### src/rtl/ssd_scan_sched.sv
// Four-digit seven-segment scan controller with per-frame source snapshot and rotation.
// Optional leading-zero suppression when SSD_LZ_BLANK_EN is defined.
module ssd_scan_sched #(
   parameter int unsigned REFRESH_DIV   = 100000,
   parameter int unsigned BLANK_CYC     = 16,
   parameter int unsigned ROTATE_FRAMES = 200
) (
   input  logic        clk,
   input  logic        rst,
   input  logic [15:0] src0,
   input  logic [15:0] src1,
   input  logic [15:0] src2,
   input  logic [15:0] src3,
   input  logic [1:0]  sel,
   input  logic        auto_en,
   input  logic        hold,
   output logic [3:0]  an,
   output logic [6:0]  seg,
   output logic        dp,
   output logic [1:0]  cur_src
);

   localparam int unsigned CW = $clog2(REFRESH_DIV);
   localparam int unsigned FW = (ROTATE_FRAMES > 1) ? $clog2(ROTATE_FRAMES) : 1;

   typedef enum logic {BLANK, SHOW} state_t;

   state_t         state, state_nx;
   logic [CW-1:0]  cnt, cnt_nx;
   logic [1:0]     dig, dig_nx;
   logic [FW-1:0]  frm, frm_nx;
   logic [15:0]    shadow, shadow_nx;
   logic [1:0]     cur_src_nx;
   logic [3:0]     an_nx;
   logic [6:0]     seg_nx;
   logic           dp_nx;
   logic           wrap;
   logic [3:0]     nib;

   assign wrap = (cnt == CW'(REFRESH_DIV - 1));
   assign nib  = shadow[{dig, 2'b00} +: 4];

   function automatic logic [6:0] decode(input logic [3:0] v);
      case (v)
         4'h0: decode = 7'h01;
         4'h1: decode = 7'h4F;
         4'h2: decode = 7'h12;
         4'h3: decode = 7'h06;
         4'h4: decode = 7'h4C;
         4'h5: decode = 7'h24;
         4'h6: decode = 7'h20;
         4'h7: decode = 7'h0F;
         4'h8: decode = 7'h00;
         4'h9: decode = 7'h04;
         4'hA: decode = 7'h08;
         4'hB: decode = 7'h60;
         4'hC: decode = 7'h31;
         4'hD: decode = 7'h42;
         4'hE: decode = 7'h30;
         default: decode = 7'h38;
      endcase
   endfunction

`ifdef SSD_LZ_BLANK_EN
   // Digit is a leading zero when it and every higher nibble are zero.
   logic lz;
   always_comb begin
      case (dig)
         2'd1:    lz = (shadow[15:4] == 12'h000);
         2'd2:    lz = (shadow[15:8] == 8'h00);
         2'd3:    lz = (shadow[15:12] == 4'h0);
         default: lz = 1'b0;
      endcase
   end
`endif

   always_ff @(posedge clk) begin
      if (rst) begin
         state   <= BLANK;
         cnt     <= '0;
         dig     <= '0;
         frm     <= '0;
         shadow  <= '0;
         cur_src <= '0;
         an      <= 4'hF;
         seg     <= 7'h7F;
         dp      <= 1'b1;
      end else begin
         state   <= state_nx;
         cnt     <= cnt_nx;
         dig     <= dig_nx;
         frm     <= frm_nx;
         shadow  <= shadow_nx;
         cur_src <= cur_src_nx;
         an      <= an_nx;
         seg     <= seg_nx;
         dp      <= dp_nx;
      end
   end

   always_comb begin
      cnt_nx     = cnt + CW'(1);
      dig_nx     = dig;
      state_nx   = state;
      frm_nx     = frm;
      cur_src_nx = cur_src;
      shadow_nx  = shadow;
      an_nx      = 4'hF;
      seg_nx     = 7'h7F;
      dp_nx      = 1'b1;

      if (wrap) begin
         cnt_nx = '0;
         dig_nx = dig + 2'd1;
      end

      case (state)
         BLANK:   if (cnt_nx == CW'(BLANK_CYC)) state_nx = SHOW;
         SHOW:    if (wrap) state_nx = BLANK;
         default: state_nx = BLANK;
      endcase

      // Frame boundary: pick the source and snapshot it for the whole next frame.
      if (wrap && (dig == 2'd3)) begin
         if (auto_en) begin
            if (frm == FW'(ROTATE_FRAMES - 1)) begin
               frm_nx     = '0;
               cur_src_nx = cur_src + 2'd1;
            end else begin
               frm_nx = frm + FW'(1);
            end
         end else begin
            frm_nx     = '0;
            cur_src_nx = sel;
         end
         if (!hold) begin
            case (cur_src_nx)
               2'd0:    shadow_nx = src0;
               2'd1:    shadow_nx = src1;
               2'd2:    shadow_nx = src2;
               default: shadow_nx = src3;
            endcase
         end
      end

      if (state == SHOW) begin
         an_nx  = ~(4'b0001 << dig);
         seg_nx = decode(nib);
         dp_nx  = (dig != cur_src);
`ifdef SSD_LZ_BLANK_EN
         if (lz) seg_nx = 7'h7F;
`endif
      end
   end

endmodule

### config.mk
export PLATFORM = asap7
export DESIGN_NAME = ssd_scan_sched
export DESIGN_NICKNAME = d
export VERILOG_FILES = /design/src/rtl/ssd_scan_sched.sv
export SDC_FILE = /design/constraint.sdc
export NUM_CORES = 1
export LEC_CHECK = 0
export BUFFER_PORTS_ARGS = -buffer_cell BUFx2_ASAP7_75t_R
export CAP_MARGIN = 20
export CORE_MARGIN = 1
export CORE_UTILIZATION = 25
export CORNER = BC
export DETAILED_ROUTE_END_ITERATION = 8
export PLACE_DENSITY = 0.53
export SYNTH_ARGS = -nofsm -noshare
export SYNTH_HDL_FRONTEND = slang
export SYNTH_SLANG_ARGS = --single-unit
### constraint.sdc
# times in ps, capacitances in fF
create_clock -name clk -period 305 [get_ports clk]
set_input_delay 91.5 -clock clk [delete_from_list [all_inputs] [get_ports clk]]
set_output_delay 91.5 -clock clk [all_outputs]
set_load 10 [all_outputs]
==> flow_metrics.py, run 1 <==
metrics = {
    "yosys": {
        "synthSimpleGateAreaFrac": 0.327,
        "ys_seq_area_frac": 0.315,
        "synth_nets": 524,
        "synth.cell_area_um2": 53.7,
        "synthAdderAreaFrac": 0.00244,
        "ys_types": 33,
        "synth_warnings": 1,
        "ys_seq_elements": 58,
        "synthCells": 454,
        "synth_comb_area_leader": "simple AND/OR/NAND/NOR gates",
        "synth_xor_area_frac": 0.0239,
        "synth_compound_area_frac": 0.236,
        "synth.avg_cell_area_um2": 0.118,
    },
    "detailed_routing": {
        "wl_m3_um": 479,
        "drc": 0,
        "detail-route-antenna-nets": 0,
        "wirelength_m2_um": 529,
        "drtIter0Drc": 81,
        "wl_per_cell_um": 1.85,
        "wl_m4_um": 101,
        "wl_um": 1170,
        "num_vias": 4062,
        "dr.pass1.iters": 4,
        "vias_per_cell": 6.41,
        "highest-signal-layer": "M5",
    },
    "final_layout": {
        "drive_gt1_frac": 0.398,
        "antenna_cells": 0,
        "final_cell_mix": "83 x BUFx2, 58 x DFFHQNx1, 56 x NAND2x1, 53 x INVx1, 30 x OA211x2",
        "fillCellCount": 984,
        "fin_nets": 594,
        "design_area_um2": 63.7,
        "layout_commonest_cell": "BUFx2",
        "area_delta_synth_final_pct": 18.6,
    },
    "grt": {
        "overflow": 0,
        "grt_max_degree": 35,
        "grt_pass1_vias": 3892,
        "grt_first_pass_wirelength_um": 1860,
        "gr-usage-all-layers": 0.0517,
    },
    "hold_path": {
        "worstHoldStart": "cnt[14]$_SDFF_PP0_",
        "holdPathEnd": "cnt[14]$_SDFF_PP0_",
        "whs_path_depth": 1,
        "hp-class": "reg -> reg",
    },
    "place": {
        "gp_congestion": 0.522,
        "hpwlAfterDp_um": 921,
        "io_buffers": 83,
        "place_area_um2": 61.0,
    },
    "cts": {
        "ctsResizeCount": 0,
        "postCtsHoldBufs": 0,
        "ctsHtreeMaxLevel": 3,
        "cts.clk_slew.worst_paths_ps": 15,
        "cts_tree": "built",
        "cts_buffers": 9,
        "cts_root_buffer": "BUFx4",
        "cts_setup_buffers": 0,
        "clk_latency_ps": 46,
        "cts.sinks": 58,
        "cts_buffer_depth": 2,
    },
    "power": {
        "powerDensity_nw_per_um2": 11100,
        "ir_drop_uv": 3650,
        "power_leakage_nw": 41.2,
        "power_w": 0.000709,
    },
    "die": {
        "die_height_um": 16.7,
        "design.die.area_um2": 277,
        "fp.dieW_um": 16.7,
        "rows": 53,
        "start_util": 0.257,
        "core_um2": 209,
        "ios": 84,
    },
    "outcome": {
        "run_status": "finished clean",
    },
    "worst_setup_path": {
        "regToRegSetupSlack_ps": 43,
        "cp.arrival_ps": 308,
        "end_kind": "register",
        "cp-start-kind": "register",
        "path_cells": "OR2x2 -> OR5x1 -> OR5x1 -> OR2x2 -> BUFx6f -> AO221x1 -> OA211x2",
        "critPathMaxStageDelay_ps": 52,
        "r2r-start": "cnt[10]$_SDFF_PP0_",
        "cp_max_fo": 32,
        "cp.required_ps": 350,
        "r2r-end": "shadow[6]$_SDFFE_PP0P_",
        "worst_path_max_delay_cell": "DFFHQNx1",
        "critPathKind": "reg -> reg",
        "r2r_cells": 7,
    },
    "sta": {
        "fmax_ghz": 3.82,
        "hold_viol": 0,
        "clock_skew_ps": 3.27,
        "setup_viol": 0,
        "finalCritPeriodShare": 0.859,
        "timing.final.crit_period_ps": 262,
        "whs_ps": 46.6,
        "slew_headroom": 0.702,
        "tns_ps": 0,
        "drv_slew": 0,
        "rsz0062_at_grt": "false",
        "tightestPinTransition_ps": 95.3,
    },
    "job": {
        "cap_violations": 0,
    },
}
[worst max-delay path by stage]
stage	start	end	slack (ps)	cells after the start
after floorplan	auto_en	shadow[12]$_SDFFE_PP0P_	51	8
after global placement	auto_en	shadow[14]$_SDFFE_PP0P_	28	8
after detailed placement	auto_en	shadow[14]$_SDFFE_PP0P_	26	8
after CTS	cnt[10]$_SDFF_PP0_	shadow[7]$_SDFFE_PP0P_	46	7
after global routing	cnt[10]$_SDFF_PP0_	shadow[8]$_SDFFE_PP0P_	36	7
final	cnt[10]$_SDFF_PP0_	shadow[6]$_SDFFE_PP0P_	43	7
[synth_stat cells (all sizes together)]
cell,n,area (µm²)
AND4,7,0.744
AO221,24,3.51
DFFHQN,58,16.9
AND5,5,0.583
NOR2,29,2.54
OR4,8,0.846
OR3,23,2.01
NAND2,56,4.90
AO21,15,1.31
OA22,1,0.146
AND3,21,1.84
OR2,18,1.57
XOR2,3,0.481
OR5,4,0.467
AOI211,2,0.350
OA211,30,3.50
OA21,18,1.84
OAI21,5,0.583
NOR3,1,0.160
AOI21,11,1.28
BUF,32,2.76
AO22,1,0.131
INV,54,2.38
MAJ,1,0.131
AND2,22,1.92
XNOR2,5,0.802
[area by class of cell]
cell class / instances / area [µm²] / share of cell area
Tap cell: 106 / 3.09 / 0.0485
Clock buffer: 15 / 2.73 / 0.0428
Inverter: 54 / 2.38 / 0.0373
Timing Repair Buffer: 91 / 6.93 / 0.109
Multi-Input combinational cell: 310 / 31.7 / 0.497
Sequential cell: 58 / 16.9 / 0.266
[sequential cells by signal, indices dropped and copies added, names as in the netlist]
name	cells
dp	1
cur_src	2
an	4
frm	8
shadow	16
cnt	17
state	1
seg	7
dig	2
[metal layers]
metal | GRT usage | vias to the layer above
M1 | - | 1710
M5 | 0.0252 | 0
M7 | 0 | -
M4 | 0.0209 | 51
M2 | 0.126 | 2100
M6 | 0 | 0
M3 | 0.0841 | 201
[where the power goes]
group / leakage (nW) / internal (W) / switching [W]
sequential: 9.06 / 0.000288 / 0.00000287
combinational: 29.6 / 0.0000342 / 0.0000280
clock: 2.51 / 0.000245 / 0.000111
total: 41.2 / 0.000567 / 0.000142
[cells by family after synthesis]
| logic type | after synthesis |
|---|---|
| AO/OA/AOI/OAI | 107 |
| XOR/XNOR | 8 |
| adder cells (fa/ha/maj) | 1 |
| buffers and inverters | 86 |
| flip-flops | 58 |
| AND/OR/NAND/NOR | 194 |
[metrics by stage]
step / cells / setup slack [ps] / util
2_1_floorplan: 454 / 51.0 / -
3_3_place_gp: 619 / 28.3 / 0.292
3_5_place_dp: 619 / 26.2 / 0.292
4_1_cts: 634 / 46.2 / 0.305
5_1_grt: 634 / 36.4 / 0.305
6_report: 634 / 42.9 / 0.305
[critical path: cells and delay by family, from the launching register on]
| family | cells | cell delay [ps] |
|---|---|---|
| buf+inv | 1 | 21 |
| simple gates | 4 | 126 |
| compound gates | 2 | 53 |
| flops | 1 | 52 |
Note: power is estimated with default switching activity, not from simulation.
==> run 2: changes to the inputs <==
- BUFFER_PORTS_ARGS: -buffer_cell BUFx2_ASAP7_75t_R -> default
- DONT_BUFFER_PORTS: default -> 1
- PLACE_DENSITY: 0.53 -> 0.5
- SLEW_MARGIN: default -> 5
- TNS_END_PERCENT: default -> 100
==> run 2 against run 1 <==
Net effect:
- setup slack lost 5.4 ps
- count of clock-buffer cells in the layout down 1
- highest routed layer unchanged
- critical path depth shrank 1
- sequential power about the same
- via count down 3.9%
- routed wire length up 1.8%
- core utilization down 3.3 points
==> flow_metrics.py, run 2 (synthesized netlist as in run 1, its figures left out) <==
metrics = {
    "outcome": {
        "run_status": "finished clean",
    },
    "sta": {
        "drv_slew": 0,
        "timing.final.crit_period_ps": 268,
        "tightestPinTransition_ps": 93.9,
        "whs_ps": 37.5,
        "finalCritPeriodShare": 0.877,
        "hold_viol": 0,
        "tns_ps": 0,
        "rsz0062_at_grt": "false",
        "setup_viol": 0,
        "clock_skew_ps": 2.75,
        "slew_headroom": 0.707,
        "fmax_ghz": 3.74,
    },
    "place": {
        "io_buffers": 0,
        "place_area_um2": 54.8,
        "hpwlAfterDp_um": 921,
        "gp_congestion": 0.535,
    },
    "grt": {
        "grt_first_pass_wirelength_um": 1860,
        "gr-usage-all-layers": 0.0521,
        "overflow": 0,
        "use_m3": 0.0904,
        "use_m2": 0.121,
        "m4_usage": 0.0249,
        "grt-busiest-layer": "M2",
        "grt_max_degree": 35,
        "grt_pass1_vias": 3571,
    },
    "final_layout": {
        "regMostFlops": "cnt",
        "drive_gt1_frac": 0.285,
        "antenna_cells": 0,
        "area_delta_synth_final_pct": 5.87,
        "final_cell_mix": "58 x DFFHQNx1, 56 x NAND2x1, 53 x INVx1, 30 x OA211x2, 29 x NOR2x1",
        "design_area_um2": 56.8,
        "fillCellCount": 945,
        "fin_nets": 510,
        "top_regs": "cnt (17), shadow (16), frm (8)",
        "largest_reg_flops": 17,
        "layout_commonest_cell": "DFFHQNx1",
    },
    "cts": {
        "clk_latency_ps": 46,
        "cts_root_buffer": "BUFx4",
        "cts_tree": "built",
        "ctsHtreeMaxLevel": 3,
        "cts_setup_buffers": 0,
        "ctsResizeCount": 0,
        "cts_buffers": 9,
        "postCtsHoldBufs": 0,
        "cts.clk_slew.worst_paths_ps": 16,
        "cts.sinks": 58,
        "cts_buffer_depth": 2,
    },
    "power": {
        "powerDensity_nw_per_um2": 10600,
        "ir_drop_uv": 2310,
        "power_leakage_nw": 35.9,
    },
    "detailed_routing": {
        "wl_um": 1190,
        "detail-route-antenna-nets": 0,
        "vias_per_cell": 7.09,
        "wl_m3_um": 524,
        "drc": 0,
        "wl_per_cell_um": 2.16,
        "drtIter0Drc": 136,
        "dr.pass1.iters": 4,
        "num_vias": 3904,
        "wl_m4_um": 120,
        "wirelength_m2_um": 498,
    },
    "worst_setup_path": {
        "crit_start": "cnt[0]$_SDFF_PP0_",
        "cp.required_ps": 350,
        "end_kind": "register",
        "cp-start-kind": "register",
        "cp.arrival_ps": 313,
        "cp_max_fo": 32,
        "critPathKind": "reg -> reg",
        "r2r-start": "cnt[0]$_SDFF_PP0_",
    },
    "die": {
        "fp.dieW_um": 16.7,
        "design.die.area_um2": 277,
        "start_util": 0.257,
        "rows": 53,
        "die_height_um": 16.7,
        "ios": 84,
        "core_um2": 209,
    },
    "job": {
        "cap_violations": 0,
    },
    "hold_path": {
        "hp-class": "in -> reg",
        "worstHoldStart": "rst",
    },
}
==> run 2: cell type report <==
class	instances	area (µm²)	area share
Clock buffer	14	1.94	0.0341
Multi-Input combinational cell	310	31.7	0.557
Inverter	54	2.38	0.0418
Timing Repair Buffer	7	0.729	0.0128
Sequential cell	58	16.9	0.298
Tap cell	106	3.09	0.0544
Clock inverter	2	0.146	0.00256
==> run 2: critical path, stage by stage (launching register included) <==
cell and delay (ps):
DFFHQNx1 51, OR5x1 60, OR5x1 49, OR2x2 23
BUFx6f 20, AO221x1 29, OA211x2 22
==> run 2: routing by layer <==
metal	part of all wire	vias to the layer above
M1	-	1543
M2	0.42	2066
M3	0.44	235
M4	0.10	60
M5	0.040	0
M6	0	0
M7	0	-
==> run 2: path summary, 6_finish.rpt <==
| check | to | slack [ps] | cells after the start |
|---|---|---|---|
| worst max register to register | shadow[11]$_SDFFE_PP0P_ | 37 | 6 |
| worst max-delay path | shadow[11]$_SDFFE_PP0P_ | 37 | 6 |
| worst min register to register | cnt[14]$_SDFF_PP0_ | 45 | 1 |
| worst min-delay path | frm[4]$_SDFFE_PP0P_ | 38 | 1 |
==> run 2: per-stage QoR <==
step	utilization	std cells	total power, W	worst slack, ps
finish	0.272	551	0.000603	37.5
global route	0.272	551	0.000620	32.7
CTS	0.272	551	0.000608	44.5
detailed placement	0.262	535	0.000340	37.9
global placement	0.262	535	0.000339	42.5
floorplan	-	454	0.000341	51.0
==> run 2: report_power, final <==
group	switching (W)	internal [W]	total, W
sequential	0.00000281	0.000288	0.000291
clock	0.000112	0.000162	0.000274
combinational	0.0000196	0.0000186	0.0000381
